`src/rtl/ro_puf_controller_if.sv`:
```
// Host-side handshake for the RO PUF sequencer: request/challenge in, busy/done/response out.
interface ro_puf_controller_if #(
  parameter int SEL_W     = 4,
  parameter int RESP_BITS = 8
);
  logic                         start;
  logic [RESP_BITS*2*SEL_W-1:0] challenge;
  logic                         busy;
  logic                         done;
  logic [RESP_BITS-1:0]         response;
  logic [RESP_BITS-1:0]         err_flags;

  modport master (
    output start, challenge,
    input  busy, done, response, err_flags
  );

  modport slave (
    input  start, challenge,
    output busy, done, response, err_flags
  );
endinterface

```
`src/rtl/ro_puf_controller.sv`:
```
// Ring-oscillator PUF sequencer: per challenge slot, enable one RO pair, settle, gate the
// edge counters for a fixed window, compare the counts and record one response bit.
module ro_puf_controller #(
  parameter int NUM_RO    = 16,
  parameter int SEL_W     = 4,
  parameter int CNT_W     = 16,
  parameter int WINDOW    = 1024,
  parameter int SETTLE    = 8,
  parameter int RESP_BITS = 8
) (
  input  logic              clk,
  input  logic              rst,
  ro_puf_controller_if.slave host,
  output logic [NUM_RO-1:0] ro_en,
  output logic [SEL_W-1:0]  sel_a,
  output logic [SEL_W-1:0]  sel_b,
  output logic              cnt_clr,
  output logic              cnt_en,
  input  logic [CNT_W-1:0]  cnt_a,
  input  logic [CNT_W-1:0]  cnt_b
);

  localparam int CHAL_W = RESP_BITS * 2 * SEL_W;
  localparam int K_W    = (RESP_BITS > 1) ? $clog2(RESP_BITS) : 1;
  localparam int T_MAX  = (WINDOW > SETTLE) ? WINDOW : SETTLE;
  localparam int TMR_W  = $clog2(T_MAX + 1);
  localparam logic [K_W-1:0] LAST_K = K_W'(RESP_BITS - 1);

  typedef enum logic [2:0] {
    S_IDLE,
    S_SETUP,
    S_SETTLE,
    S_COUNT,
    S_HOLD,
    S_COMPARE,
    S_NEXT,
    S_DONE
  } state_t;

  state_t                state_reg;
  logic [CHAL_W-1:0]     chal_reg;
  logic [K_W-1:0]        k_reg;
  logic [TMR_W-1:0]      tmr_reg;
  logic                  valid_reg;
  logic                  busy_reg;
  logic                  done_reg;
  logic [RESP_BITS-1:0]  resp_reg;
  logic [RESP_BITS-1:0]  err_reg;
  logic [NUM_RO-1:0]     ro_en_reg;
  logic [SEL_W-1:0]      sel_a_reg;
  logic [SEL_W-1:0]      sel_b_reg;
  logic                  cnt_clr_reg;
  logic                  cnt_en_reg;

  // Slot about to be loaded into SETUP: slot 0 straight from the input at accept,
  // otherwise slot k+1 of the latched challenge.
  logic [CHAL_W-1:0]     slot_src;
  logic [K_W-1:0]        slot_idx;
  logic [2*SEL_W-1:0]    slot_next;
  logic [SEL_W-1:0]      next_a;
  logic [SEL_W-1:0]      next_b;
  logic                  next_valid;

  always_comb begin
    slot_src   = (state_reg == S_IDLE) ? host.challenge : chal_reg;
    slot_idx   = (state_reg == S_IDLE) ? '0 : k_reg + K_W'(1);
    slot_next  = slot_src[int'(slot_idx) * (2 * SEL_W) +: 2 * SEL_W];
    next_a     = slot_next[2*SEL_W-1:SEL_W];
    next_b     = slot_next[SEL_W-1:0];
    next_valid = (next_a != next_b)
              && (32'(next_a) < 32'(NUM_RO))
              && (32'(next_b) < 32'(NUM_RO));
  end

  // Pair decode from the registered selects; only used once the slot is known valid.
  logic [NUM_RO-1:0] pair_dec;

  for (genvar gi = 0; gi < NUM_RO; gi++) begin : g_pair_dec
    assign pair_dec[gi] = (sel_a_reg == SEL_W'(gi)) || (sel_b_reg == SEL_W'(gi));
  end

  always_ff @(posedge clk) begin
    if (rst) begin
      state_reg   <= S_IDLE;
      chal_reg    <= '0;
      k_reg       <= '0;
      tmr_reg     <= '0;
      valid_reg   <= 1'b0;
      busy_reg    <= 1'b0;
      done_reg    <= 1'b0;
      resp_reg    <= '0;
      err_reg     <= '0;
      ro_en_reg   <= '0;
      sel_a_reg   <= '0;
      sel_b_reg   <= '0;
      cnt_clr_reg <= 1'b1;
      cnt_en_reg  <= 1'b0;
    end else begin
      done_reg <= 1'b0;
      case (state_reg)
        S_IDLE: begin
          if (host.start) begin
            chal_reg  <= host.challenge;
            k_reg     <= '0;
            resp_reg  <= '0;
            err_reg   <= '0;
            busy_reg  <= 1'b1;
            sel_a_reg <= next_a;
            sel_b_reg <= next_b;
            valid_reg <= next_valid;
            state_reg <= S_SETUP;
          end
        end

        S_SETUP: begin
          if (valid_reg) begin
            ro_en_reg <= pair_dec;
            tmr_reg   <= TMR_W'(SETTLE - 1);
            state_reg <= S_SETTLE;
          end else begin
            err_reg[k_reg]  <= 1'b1;
            resp_reg[k_reg] <= 1'b0;
            cnt_clr_reg     <= 1'b0;
            state_reg       <= S_NEXT;
          end
        end

        S_SETTLE: begin
          if (tmr_reg == '0) begin
            cnt_clr_reg <= 1'b0;
            cnt_en_reg  <= 1'b1;
            tmr_reg     <= TMR_W'(WINDOW - 1);
            state_reg   <= S_COUNT;
          end else begin
            tmr_reg <= tmr_reg - TMR_W'(1);
          end
        end

        S_COUNT: begin
          if (tmr_reg == '0) begin
            cnt_en_reg <= 1'b0;
            tmr_reg    <= TMR_W'(1);
            state_reg  <= S_HOLD;
          end else begin
            tmr_reg <= tmr_reg - TMR_W'(1);
          end
        end

        // Two idle cycles let the last edges ripple through the counter synchronizers.
        S_HOLD: begin
          if (tmr_reg == '0) begin
            ro_en_reg <= '0;
            state_reg <= S_COMPARE;
          end else begin
            tmr_reg <= tmr_reg - TMR_W'(1);
          end
        end

        S_COMPARE: begin
          resp_reg[k_reg] <= (cnt_a > cnt_b);
          err_reg[k_reg]  <= (cnt_a == cnt_b);
          state_reg       <= S_NEXT;
        end

        S_NEXT: begin
          cnt_clr_reg <= 1'b1;
          if (k_reg == LAST_K) begin
            done_reg  <= 1'b1;
            busy_reg  <= 1'b0;
            state_reg <= S_DONE;
          end else begin
            k_reg     <= k_reg + K_W'(1);
            sel_a_reg <= next_a;
            sel_b_reg <= next_b;
            valid_reg <= next_valid;
            state_reg <= S_SETUP;
          end
        end

        S_DONE: begin
          state_reg <= S_IDLE;
        end

        default: begin
          state_reg <= S_IDLE;
        end
      endcase
    end
  end

  assign host.busy      = busy_reg;
  assign host.done      = done_reg;
  assign host.response  = resp_reg;
  assign host.err_flags = err_reg;
  assign ro_en          = ro_en_reg;
  assign sel_a          = sel_a_reg;
  assign sel_b          = sel_b_reg;
  assign cnt_clr        = cnt_clr_reg;
  assign cnt_en         = cnt_en_reg;

endmodule

```
`src/flat_wrapper.sv`:
```
// flat-port wrapper written by rule: the top's interface ports become plain ports
module ro_puf_controller_flat 
#(
  parameter int NUM_RO    = 16,
  parameter int SEL_W     = 4,
  parameter int CNT_W     = 16,
  parameter int WINDOW    = 1024,
  parameter int SETTLE    = 8,
  parameter int RESP_BITS = 8
)
  (clk, rst, ro_en, sel_a, sel_b, cnt_clr, cnt_en, cnt_a, cnt_b, host_start, host_challenge, host_busy, host_done, host_response, host_err_flags);
  ro_puf_controller_if #(.SEL_W(SEL_W), .RESP_BITS(RESP_BITS)) host_i ();
  input  logic clk;
  input  logic rst;
  output logic [NUM_RO-1:0] ro_en;
  output logic [SEL_W-1:0] sel_a;
  output logic [SEL_W-1:0] sel_b;
  output logic cnt_clr;
  output logic cnt_en;
  input  logic [CNT_W-1:0] cnt_a;
  input  logic [CNT_W-1:0] cnt_b;
  input wire logic [$bits(host_i.start)-1:0] host_start;
  input wire logic [$bits(host_i.challenge)-1:0] host_challenge;
  output wire logic [$bits(host_i.busy)-1:0] host_busy;
  output wire logic [$bits(host_i.done)-1:0] host_done;
  output wire logic [$bits(host_i.response)-1:0] host_response;
  output wire logic [$bits(host_i.err_flags)-1:0] host_err_flags;
  assign host_i.start = host_start;
  assign host_i.challenge = host_challenge;
  assign host_busy = host_i.busy;
  assign host_done = host_i.done;
  assign host_response = host_i.response;
  assign host_err_flags = host_i.err_flags;
  ro_puf_controller #(.NUM_RO(NUM_RO), .SEL_W(SEL_W), .CNT_W(CNT_W), .WINDOW(WINDOW), .SETTLE(SETTLE), .RESP_BITS(RESP_BITS)) u_core (.clk(clk), .rst(rst), .host(host_i), .ro_en(ro_en), .sel_a(sel_a), .sel_b(sel_b), .cnt_clr(cnt_clr), .cnt_en(cnt_en), .cnt_a(cnt_a), .cnt_b(cnt_b));
endmodule
```
`config.mk`:
```
export PLATFORM = asap7
export DESIGN_NAME = ro_puf_controller_flat
export DESIGN_NICKNAME = d
export VERILOG_FILES = /design/src/rtl/ro_puf_controller_if.sv /design/src/rtl/ro_puf_controller.sv /design/src/flat_wrapper.sv
export SDC_FILE = /design/constraint.sdc
export NUM_CORES = 1
export LEC_CHECK = 0
export ABC_AREA = 1
export BUFFER_PORTS_ARGS = -buffer_cell BUFx2_ASAP7_75t_R
export CAP_MARGIN = 20
export CORE_MARGIN = 2
export CORE_UTILIZATION = 55
export CORNER = TC
export CTS_CLUSTER_DIAMETER = 8
export DETAILED_ROUTE_END_ITERATION = 6
export GPL_ROUTABILITY_DRIVEN = 0
export PLACE_DENSITY = 0.79
export SLEW_MARGIN = 20
export SYNTH_ARGS = -nofsm -noshare
export SYNTH_HDL_FRONTEND = slang
export SYNTH_SLANG_ARGS = --single-unit
```
`constraint.sdc`:
```
# times in ps, capacitances in fF
create_clock -name clk -period 490 [get_ports clk]
set_clock_uncertainty 15 [all_clocks]
set_input_delay 98 -clock clk [delete_from_list [all_inputs] [get_ports clk]]
set_output_delay 98 -clock clk [all_outputs]
set_load 0.5 [all_outputs]
```
Yosys cells after proc, flatten, opt, wreduce, memory -nomap -nowiden. Index checks and enable logic that the tools add are counted.

Bits in registers: 126. Input bits: 99. Output and inout bits: 44. Word-level logic and storage cells: 157.

$add $sub $neg: 2. Magnitude comparators: 3. Equality and inequality tests: 49. Shifts and indexed selects: 1. Muxes and demuxes: 47. Bitwise gates (word level): 4. Reductions and logical operators: 37.

Operators with widths (count): == test 4 bit, second input constant (16); two-way mux 64 bit (1); indexed part select 64 x 7 -> 8 bit (1); case mux 8 bit (3 select lines) (2); two-way mux 11 bit (4); case mux 11 bit (4 select lines) (1); == test 4 x 3 -> 1 bit, second input constant (8); two-way mux 16 bit (2); case mux 16 bit (2 select lines) (1); two-way mux 3 bit (9); two-way mux 8 bit (3); case mux 3 bit (8 select lines) (1); AND reduction 3 bit (7); bitwise mux 8 bit (2); == test 16 bit (1); == test 4 x 2 -> 1 bit, second input constant (4); > comparator 16 bit (1); logical OR 1 bit (16); two-way mux 4 bit (4); case mux 4 bit (2 select lines) (2); == test 3 bit, second input constant (5); logical NOT 11 bit (1); subtractor 11 x 1 -> 11 bit, second input constant (1); inequality test 2 x 1 -> 1 bit, second input constant (5); other kinds (26) (45).

Depth between registers and ports, before layout. Gate-level depths: netlist of run 1.

Depth after elaboration: 8. Gate-level depth with buffers: 14.

Worst setup path after synthesis of run 1. Ideal clock, no wire load.

Path kind: reg2reg. From: reg u_core.tmr_reg[0]. To: reg u_core.ro_en_reg[0] (netlist: u_core.ro_en[0]). Setup time: 21.5 ps. Arrival: 318.4 ps. Data required time: 453.5 ps. Setup slack: 135.1 ps. Stages on the path, launching flop included: 11. Buffers on the path: 1. Cell sequence: DFFHQNx1 > AND2x4 > AND3x2 > NAND3x2 > NOR3x2 > NAND3x2 > INVx3 > AOI21x1 > BUFx3 > NAND2x1 > AOI21x1.

Word-level cells in the longest chain between the ends: 3.

Ends and longest elaborated chain: start: declaration (RTL line ro_puf_controller.sv:43) `logic [TMR_W-1:0] tmr_reg;`; start signal: assignment (RTL line ro_puf_controller.sv:118) `tmr_reg <= TMR_W'(SETTLE - 1);`; start signal: assignment (RTL line ro_puf_controller.sv:132) `tmr_reg <= TMR_W'(WINDOW - 1);`; start signal: assignment (RTL line ro_puf_controller.sv:135) `tmr_reg <= tmr_reg - TMR_W'(1);`; logical NOT 11 bit (RTL line ro_puf_controller.sv:151) `if (tmr_reg == '0) begin`; inequality test 2 x 1 -> 1 bit (no source line); AND reduction 3 bit (no source line); end signal: assignment (RTL line ro_puf_controller.sv:117) `ro_en_reg <= pair_dec;`; end: declaration (RTL line ro_puf_controller.sv:49) `logic [NUM_RO-1:0] ro_en_reg;`.

Every way passes these cells. A chain may end at the register's enable or synchronous reset.

Worst setup path after layout of run 1.
From: reg u_core.state_reg[0]. To: reg u_core.valid_reg.

Word-level cells in the longest chain between the ends: 6.

Ends and longest elaborated chain: start: declaration (RTL line ro_puf_controller.sv:40) `state_t state_reg;`; start signal: assignment (RTL line ro_puf_controller.sv:84) `state_reg <= S_IDLE;`; start signal: assignment (RTL line ro_puf_controller.sv:111) `state_reg <= S_SETUP;`; start signal: assignment (RTL line ro_puf_controller.sv:119) `state_reg <= S_SETTLE;`; logical NOT 3 bit (RTL line ro_puf_controller.sv:65, ro_puf_controller.sv:66, ro_puf_controller.sv:100); two-way mux 64 bit or two-way mux 3 bit (tied branches) (RTL line ro_puf_controller.sv:65, ro_puf_controller.sv:66); indexed part select 64 x 7 -> 8 bit (RTL line ro_puf_controller.sv:67) `slot_next = slot_src[int'(slot_idx) * (2 * SEL_W) +: 2 * SEL_W];`; inequality test 4 bit (RTL line ro_puf_controller.sv:70) `next_valid = (next_a != next_b)`; two-way mux 1 bit, on equally long branches (RTL line ro_puf_controller.sv:167, ro_puf_controller.sv:102); case mux 1 bit (2 select lines) (RTL line ro_puf_controller.sv:100) `case (state_reg)`; end signal: assignment (RTL line ro_puf_controller.sv:110) `valid_reg <= next_valid;`; end signal: assignment (RTL line ro_puf_controller.sv:175) `valid_reg <= next_valid;`; end: declaration (RTL line ro_puf_controller.sv:44) `logic valid_reg;`.

Parallel ways exist; a longest one is shown, timed or not. The select of a mux whose other input is x is not followed.

==> flow_summary_export.csv, run 1 <==
group,metric,value,unit
run_status,status,"finished clean",
setup_path,cpMostUsedCell,"NAND2x1",
setup_path,cp_top_family,"compound AO/OA/AOI/OAI gates",
cells_and_area,diodes,0,
power,powerDensity,13290,mW/mm²
yosys,synthAdderAreaFrac,0.007867,
setup_path,critPathLaunchType,"flop",
routing,vias,8279,
yosys,synth_area_leaders,"DFFHQNx1 (31%), NOR2x1 (9.4%), NAND2x1 (9.0%)",
global_routing,grt_max_degree,84,
timing,rsz0062_at_grt,"false",
power,vdd.ir_drop.worst,0.005635,V
timing,max_freq,2.431,GHz
cells_and_area,design_area,133.1,µm²
routing,drt-m2-wl,962,µm
power,p_int,1.019,mW
yosys,synth.avg_cell_area,0.1189,µm²
job,cap_viol_max_count,0,
die,boundaryPins,143,
yosys,synth_top_area_share,0.3147,
place,port_buffers,142,
routing,wl_m4,221,µm
yosys,ys_async_sr_fraction,0,
clock_network,cts-root-buf,"BUFx4",
routing,wl_m3,1.102,mm
routing,wl,2.395,mm
clock_network,cts_setup_buffers,0,
yosys,ys.flop_type,"DFFHQNx1",
timing,relSlewSlack,0.3249,
routing,firstDrtPassIters,4,
routing,vias_per_cell,6.814,
setup_path,critPathLaunch,"u_core.state_reg[0]$_SDFFE_PP0P_",
global_routing,grt.overflow.total,0,
clock_network,cts_tree,"built",
clock_network,clockBufferDepth,2,
setup_path,crit_fanout,26,
clock_network,clk_pin_slew,16,ps
yosys,ys_ff_latch,126,
hold_path,hp-start,"host_challenge[45]",
clock_network,cts_resized,0,
clock_network,postCtsHoldBufs,0,
setup_path,crit_path_end_kind,"flop",
power,sequentialPowerShare,0.297,
die,coreArea,207.1,µm²
setup_path,path_cells,"INVx4 > OAI21x1 > INVx4 > NAND2x1 > AOI21x1 > NAND2x1 > NAND2x1 > XNOR2x1 > NAND2x1 > NOR2x1 > AOI21x1",
timing,finalSetupTns,0,ps
yosys,synth-simple-area-share,0.2735,
timing,min_period,411.3,ps
clock_network,cts_htree_levels,4,
clock_network,clk-insertion-delay-late,85,ps
die,start_util,0.5638,
power,clkPwrFrac,0.208,
cells_and_area,largest_reg_flops,64,
yosys,synthDistinctLibCells,38,
die,die_x,18.57,µm
yosys,synth_seq_area_share,0.3147,
yosys,synthXorXnorAreaFrac,0.03334,
setup_path,crit_slowest_cell,"DFFHQNx1",
clock_network,cts.sinks,126,
power,power_frac_comb,0.495,
power,p_sw,749.5,µW
setup_path,max_stage_delay,80,ps
timing,slew_violations,0,
routing,drtAntennaViolNets,0,
routing,post_drt_wl_per_cell,1.971,µm
yosys,synth_comb_area_leader,"compound AO/OA/AOI/OAI gates",
setup_path,critPathRequiredTime,543,ps
timing,finalSetupViolations,0,
power,sw_frac_of_total,0.4238,
yosys,syn_nets,1081,
place,detailed_place.area,126.6,µm²
setup_path,crit_type,"flop to flop",
routing,first_iter_violations,169,
die,dieArea,344.8,µm²
place,dp_hpwl,1.840,mm
power,p_leak,114.5,nW
timing,whs,20.39,ps
cells_and_area,area_growth,14.00,%
clock_network,numCtsBuffers,17,
cells_and_area,fin_nets,1196,
yosys,synth_compound_area_frac,0.2745,
timing,worstMarginPinSlew,216.0,ps
yosys,syn-instance-count,982,
routing,drcViolationCount,0,
hold_path,min_path_type,"primary input to flop",
setup_path,r2r_start,"u_core.state_reg[0]$_SDFFE_PP0P_",
yosys,synth_area,116.8,µm²
yosys,yosysWarnings,1,
setup_path,critPathBufInv,2,
global_routing,grt_first_pass_wirelength,3.803,mm
die,die_h,18.57,µm
timing,fin_crit_sh,0.8393,
cells_and_area,drive_above_1_share,0.3084,
global_routing,grt.total_usage,0.08388,
yosys,synth_area_leader_cell,"DFFHQNx1",
power,total_power,1.769,mW
die,std_cell_rows,53,
global_routing,grt_pass1_vias,7649,
timing,hold_viol,0,
setup_path,cp.arrival,464,ps
## synth_stat cells (4+ instances only)
cell type  instances
AND2x2            13
AND3x1            17
AO21x1            58
AO32x1            13
AOI21x1           88
BUFx2             43
BUFx3              7
BUFx6f             4
DFFHQNx1         126
INVx1            138
MAJx2              7
NAND2x1          120
NAND3x1           27
NOR2x1           125
NOR3x1             5
OA211x2           13
OA21x2            85
OAI21x1           36
OR3x1              4
OR4x1              5
XNOR2x2            6
XOR2x2            15
## power by group through the flow
| stage | Sequential (mW) | Clock (mW) | Combinational [mW] |
|---|---|---|---|
| after global placement | 0.534 | 0 | 0.864 |
| after floorplan | 0.516 | 0 | 0.823 |
| after CTS | 0.525 | 0.370 | 0.876 |
| after detailed placement | 0.536 | 0 | 0.872 |
| after global routing | 0.530 | 0.381 | 0.916 |
| final | 0.525 | 0.369 | 0.875 |
## placed cells by master, fill, tap and decap left out, types with 4 or more instances in the layout
cell type	count
NAND3x1	27
INVx3	5
AND3x1	17
AO21x1	58
OR4x1	5
AO32x1	13
XNOR2x2	6
BUFx2	142
XOR2x2	15
AOI21x1	88
NAND2x1	120
MAJx2	7
OAI21x1	36
BUFx10	17
AND2x2	13
INVx1	136
OA211x2	13
INVx6	4
NOR2x1	125
OR3x1	4
NOR3x1	5
BUFx3	8
OA21x2	85
DFFHQNx1	125
## through the flow
stage	setup WS, ps	std cells	utilization
2_1_floorplan	135.1	982	-
3_3_place_gp	86.78	1183	0.6105
3_5_place_dp	79.77	1184	0.6112
4_1_cts	80.38	1215	0.6427
5_1_grt	60.14	1215	0.6427
6_report	78.73	1215	0.6427
## layout make-up
type,count,area [µm²]
flip-flops and latches,126,36.76
well taps,106,3.091
repair buffers,153,11.49
inverters,143,6.444
clock buffers,21,4.884
clock inverters,10,1.648
fillers,1128,73.99
multi-input cells,656,68.79
## worst register-to-register path: cells and delay by family, from the launching register on
kind / cells / stage delay [ps]
flip-flops: 1 / 80
AO/OA/AOI/OAI: 3 / 96
buffers and inverters: 2 / 91
AND/OR/NAND/NOR: 5 / 90
XOR/XNOR: 1 / 24
## metal layers
layer  GRT usage  part of all wire  vias to the layer above
M1             -                 -                     3395
M2        0.1924              0.40                     4337
M3        0.1595              0.46                      441
M4       0.02996             0.092                      106
M5       0.02826             0.045                        0
M6             0                 0                        0
M7             0                 0                        -
## path summary, 6_finish.rpt
| path | endpoint | slack [ps] | cells past startpoint |
|---|---|---|---|
| hold / removal | u_core.chal_reg[45]$_SDFFE_PP0P_ | 20 | 2 |
| setup / recovery | u_core.valid_reg$_SDFFE_PP0P_ | 79 | 11 |
| setup reg to reg | u_core.valid_reg$_SDFFE_PP0P_ | 79 | 11 |
| hold reg to reg | u_core.chal_reg[5]$_SDFFE_PP0P_ | 39 | 1 |
## cells by family (layout without fill, tap and decap cells)
kind of cell / count (synthesis) / in the layout
buffers and inverters: 200 / 327
AOI/OAI and AO/OA: 298 / 298
DFF: 126 / 126
adders and majority gates: 7 / 7
and+or+nand+nor: 327 / 327
xor gates and xnor gates: 24 / 24
(Power assumes the default switching activity.)
==> run 2: changes to the inputs <==
Settings changed: CORE_UTILIZATION 55 to 53, PLACE_DENSITY 0.79 to 0.8.
Clock period 490 ps to 375 ps, I/O delays scaled along.
==> flow_summary_export.csv, run 2 (same netlist as run 1, synthesis figures left out) <==
group,metric,value,unit
run_status,status,"complete, but fails checks",
run_status,violations,"setup timing",
place,placedCellCount,1203,
setup_path,cp.arrival,440,ps
global_routing,grt_first_pass_wirelength,3.922,mm
cells_and_area,design_area,137.9,µm²
timing,finalSetupViolations,3,
timing,hold_viol,0,
power,clkPwrFrac,0.184,
setup_path,rr_endpoint,"u_core.chal_reg[50]$_SDFFE_PP0P_",
power,sequentialPowerShare,0.288,
timing,slew_violations,0,
power,sw_frac_of_total,0.4254,
hold_path,min_path_cells,2,
hold_path,min_to,"u_core.chal_reg[21]$_SDFFE_PP0P_",
job,cap_viol_max_count,0,
global_routing,grt_max_degree,84,
power,power_frac_comb,0.528,
clock_network,cts.sinks,126,
timing,fin_ws,-4.983,ps
clock_network,clk_pin_slew,17,ps
place,dp_hpwl,1.867,mm
die,dieArea,355.0,µm²
setup_path,r2r_start,"u_core.state_reg[1]$_SDFFE_PP0P_",
setup_path,crit_type,"flop to flop",
clock_network,clk-insertion-delay-late,85,ps
cells_and_area,fin_cells,1283,
timing,relSlewSlack,0.3063,
die,boundaryPins,143,
power,vdd.ir_drop.worst,0.007765,V
place,dp_slack,9.201,ps
setup_path,rr_worst_depth,7,
routing,first_iter_violations,189,
global_routing,grt_busiest_layer,"M2",
place,detailed_place.area,128.5,µm²
hold_path,hp-start,"host_challenge[21]",
timing,max_freq,2.632,GHz
clock_network,clockBufferDepth,2,
die,die_x,18.84,µm
routing,wl,2.467,mm
hold_path,min_path_type,"primary input to flop",
power,p_leak,121.1,nW
routing,drt-m2-wl,982,µm
power,p_int,1.355,mW
global_routing,grt.overflow.total,0,
cells_and_area,fin_nets,1261,
routing,drcViolationCount,0,
routing,vias_per_cell,6.735,
clock_network,cts-root-buf,"BUFx4",
timing,worstMarginPinSlew,222.0,ps
global_routing,grt_util_m3,0.1505,
place,port_buffers,142,
setup_path,critPathLaunchType,"flop",
clock_network,cts_tree,"built",
clock_network,numCtsBuffers,17,
routing,wl_m3,1.122,mm
clock_network,cts_htree_levels,4,
power,p_sw,1.003,mW
cells_and_area,area_growth,18.11,%
routing,post_drt_wl_per_cell,1.923,µm
global_routing,grt.total_usage,0.08262,
cells_and_area,utilization,0.6416,
setup_path,crit_fanout,83,
global_routing,m2_usage,0.1958,
die,die_h,18.84,µm
cells_and_area,diodes,0,
setup_path,crit_path_end_kind,"flop",
routing,drtAntennaViolNets,0,
power,powerDensity,17100,mW/mm²
cells_and_area,final_common_cell,"BUFx2",
routing,vias,8641,
cells_and_area,fill_cells,1130,
setup_path,critPathRequiredTime,435,ps
cells_and_area,drive_above_1_share,0.3489,
timing,min_period,380.0,ps
cells_and_area,largest_reg_flops,64,
die,start_util,0.5432,
cells_and_area,final_cell_mix,"BUFx2 (181), INVx1 (136), NOR2x1 (125)",
global_routing,grt_pass1_vias,7847,
global_routing,m4_usage,0.03089,
die,std_cell_rows,54,
setup_path,r2r_slack,-5,ps
timing,fin_crit_sh,1.013,
routing,wl_m4,246,µm
die,coreArea,214.9,µm²
routing,firstDrtPassIters,4,
## run 2: cell type report
| type | count | area (µm²) | share of cell area |
|---|---|---|---|
| Clock buffer | 20 | 4.082 | 0.02960 |
| Clock inverter | 12 | 1.618 | 0.01174 |
| Inverter | 143 | 6.444 | 0.04673 |
| Multi-Input combinational cell | 656 | 68.79 | 0.4988 |
| Sequential cell | 126 | 36.79 | 0.2668 |
| Tap cell | 108 | 3.149 | 0.02284 |
| Timing Repair Buffer | 218 | 17.03 | 0.1235 |
## run 2: worst max-delay path by stage
stage / start / end / slack, ps
floorplan: u_core.tmr_reg[0]$_SDFFE_PP0P_ / u_core.ro_en[0]$_SDFFE_PP0P_ / 20
global placement: u_core.tmr_reg[1]$_SDFFE_PP0P_ / u_core.tmr_reg[6]$_SDFFE_PP0P_ / 20
detailed placement: u_core.state_reg[2]$_SDFFE_PP0P_ / u_core.chal_reg[52]$_SDFFE_PP0P_ / 9
CTS: u_core.state_reg[2]$_SDFFE_PP0P_ / u_core.chal_reg[49]$_SDFFE_PP0P_ / 9
global route: u_core.state_reg[2]$_SDFFE_PP0P_ / u_core.chal_reg[50]$_SDFFE_PP0P_ / -1
finish: u_core.state_reg[1]$_SDFFE_PP0P_ / u_core.chal_reg[50]$_SDFFE_PP0P_ / -5
## run 2: timing repair
item                                    in CTS  in global routing
endpoints found under the hold margin       37                  1
setup buffers                                0                 10
hold buffers                                37                  1
endpoints found under the setup margin       0                 29
resized for setup                            0                  4
## run 2: metal layers
layer / up-vias / share of wire
M7: - / 0
M6: 0 / 0
M5: 0 / 0.047
M4: 94 / 0.10
M3: 502 / 0.45
M2: 4520 / 0.40
M1: 3525 / -
## run 2: power groups by stage
stage	Combinational [mW]	Clock (mW)	Sequential [mW]
after global routing	1.30	0.451	0.685
after global placement	1.19	0	0.694
after floorplan	1.08	0	0.675
after detailed placement	1.20	0	0.695
after CTS	1.21	0.435	0.682
final	1.25	0.433	0.680
## run 2: critical path, cell delays in order, from the launching register on
cell and delay [ps]:
DFFHQNx1 68, NAND3x1 35, BUFx8 44, NOR2x1 27, INVx3 13, BUFx8 34, NAND2x1 21, OA211x2 44
## run 2: per-stage QoR
stage,hold WS [ps],power [mW],setup TNS (ps)
6_report,6.514,2.358,-6.107
5_1_grt,1.108,2.437,-1.096
4_1_cts,0.2809,2.325,0
3_5_place_dp,36.81,1.892,0
3_3_place_gp,37.53,1.882,0
2_1_floorplan,35.37,1.750,0
==> run 3: changes to the inputs <==
Settings changed: CORE_UTILIZATION 53 to 55, PLACE_DENSITY 0.8 to 0.79.
Clock period 375 ps to 360 ps, I/O delays scaled along.
==> flow_summary_export.csv, run 3 (same netlist as run 1, synthesis figures left out) <==
group,metric,value,unit
run_status,status,"finished clean",
timing,finalSetupViolations,0,
timing,fin_ws,6.983,ps
hold_path,min_path_cells,2,
global_routing,grt.overflow.total,0,
routing,drcViolationCount,0,
power,vdd.ir_drop.worst,0.008528,V
setup_path,cp.arrival,414,ps
die,die_x,18.57,µm
cells_and_area,diodes,0,
setup_path,path_cells,"NAND3x2 > BUFx10 > NOR2x1 > INVx3 > BUFx10 > NAND2x1 > OA211x2",
setup_path,critPathLaunchType,"flop",
clock_network,clk_pin_slew,16,ps
job,cap_viol_max_count,0,
place,dp_hpwl,1.868,mm
setup_path,max_stage_delay,77,ps
routing,drtAntennaViolNets,0,
cells_and_area,fin_cells,1285,
clock_network,numCtsBuffers,17,
place,port_buffers,142,
cells_and_area,fin_nets,1265,
die,coreArea,207.1,µm²
clock_network,cts-root-buf,"BUFx4",
routing,post_drt_wl_per_cell,1.938,µm
setup_path,crit_slowest_cell,"DFFHQNx2",
setup_path,crit_path_end_kind,"flop",
die,dieArea,344.8,µm²
timing,slew_violations,0,
timing,min_period,353.0,ps
place,placedCellCount,1205,
cells_and_area,largest_reg_flops,64,
clock_network,clk-insertion-delay-late,85,ps
global_routing,grt_pass1_vias,8023,
routing,vias,8625,
power,total_power,2.461,mW
clock_network,cts_htree_levels,4,
cells_and_area,drive_above_1_share,0.3511,
timing,max_freq,2.833,GHz
die,boundaryPins,143,
place,detailed_place.area,128.9,µm²
routing,vias_per_cell,6.712,
timing,finalSetupTns,0,ps
timing,relSlewSlack,0.5389,
timing,hold_viol,0,
die,std_cell_rows,53,
place,dp_slack,11.34,ps
routing,firstDrtPassIters,4,
power,p_leak,122.4,nW
setup_path,crit_fanout,83,
timing,whs,4.564,ps
global_routing,grt.total_usage,0.08817,
setup_path,crit_type,"flop to flop",
die,start_util,0.5638,
timing,fin_crit_sh,0.9806,
routing,wl,2.490,mm
setup_path,rr_worst_depth,7,
global_routing,grt_first_pass_wirelength,4.011,mm
power,powerDensity,17720,mW/mm²
cells_and_area,utilization,0.6708,
timing,worstMarginPinSlew,147.6,ps
hold_path,min_path_type,"primary input to flop",
setup_path,cpMostUsedCell,"BUFx10",
cells_and_area,final_cell_mix,"BUFx2 (189), INVx1 (136), NOR2x1 (125)",
routing,first_iter_violations,217,
cells_and_area,final_common_cell,"BUFx2",
cells_and_area,design_area,138.9,µm²
cells_and_area,area_growth,18.98,%
setup_path,critPathRequiredTime,421,ps
global_routing,grt_max_degree,84,
clock_network,cts.sinks,126,
clock_network,clockBufferDepth,2,
timing,rsz0062_at_grt,"false",
die,die_h,18.57,µm
clock_network,cts_tree,"built",
[run 3: layer usage]
metal	routed length [µm]	share of wire	track usage
M2	981	0.39	0.2056
M3	1159	0.47	0.1675
M4	241	0.097	0.02974
M5	108	0.043	0.02814
M6	0	0	0
M7	0	0	0
[run 3: what timing repair did]
| action | 4_1_cts | 5_1_grt |
|---|---|---|
| endpoints found under the setup margin | 0 | 58 |
| hold buffers | 38 | 8 |
| setup buffers | 0 | 2 |
| resized for setup | 0 | 4 |
| hold endpoints to repair | 38 | 8 |
[run 3: worst paths after layout]
kind | to | start | slack [ps]
max | u_core.chal_reg[52]$_SDFFE_PP0P_ | u_core.state_reg[2]$_SDFFE_PP0P_ | 7
min | u_core.chal_reg[19]$_SDFFE_PP0P_ | host_challenge[19] | 5
max reg2reg | u_core.chal_reg[52]$_SDFFE_PP0P_ | u_core.state_reg[2]$_SDFFE_PP0P_ | 7
min reg2reg | u_core.chal_reg[6]$_SDFFE_PP0P_ | u_core.chal_reg[6]$_SDFFE_PP0P_ | 39
[run 3: layout make-up]
type | instances | area (µm²)
Clock buffer | 21 | 4.520
Clock inverter | 11 | 1.735
Fill cell | 1089 | 68.18
Inverter | 143 | 6.444
Multi-Input combinational cell | 656 | 68.92
Sequential cell | 126 | 36.77
Tap cell | 106 | 3.091
Timing Repair Buffer | 222 | 17.44
[run 3: worst max-delay path, delay by kind of cell, from the launching register on]
kind                   cells  cell delay (ps)
buffers and inverters      3               87
flip-flops                 1               77
AND/OR/NAND/NOR            3               74
AO/OA/AOI/OAI              1               40
[run 3: power breakdown]
part	leakage, nW	switching (mW)	internal [mW]
Clock	8.19	0.198	0.282
Combinational	86.0	0.751	0.520
Sequential	28.3	0.0928	0.618
Total	122	1.04	1.42
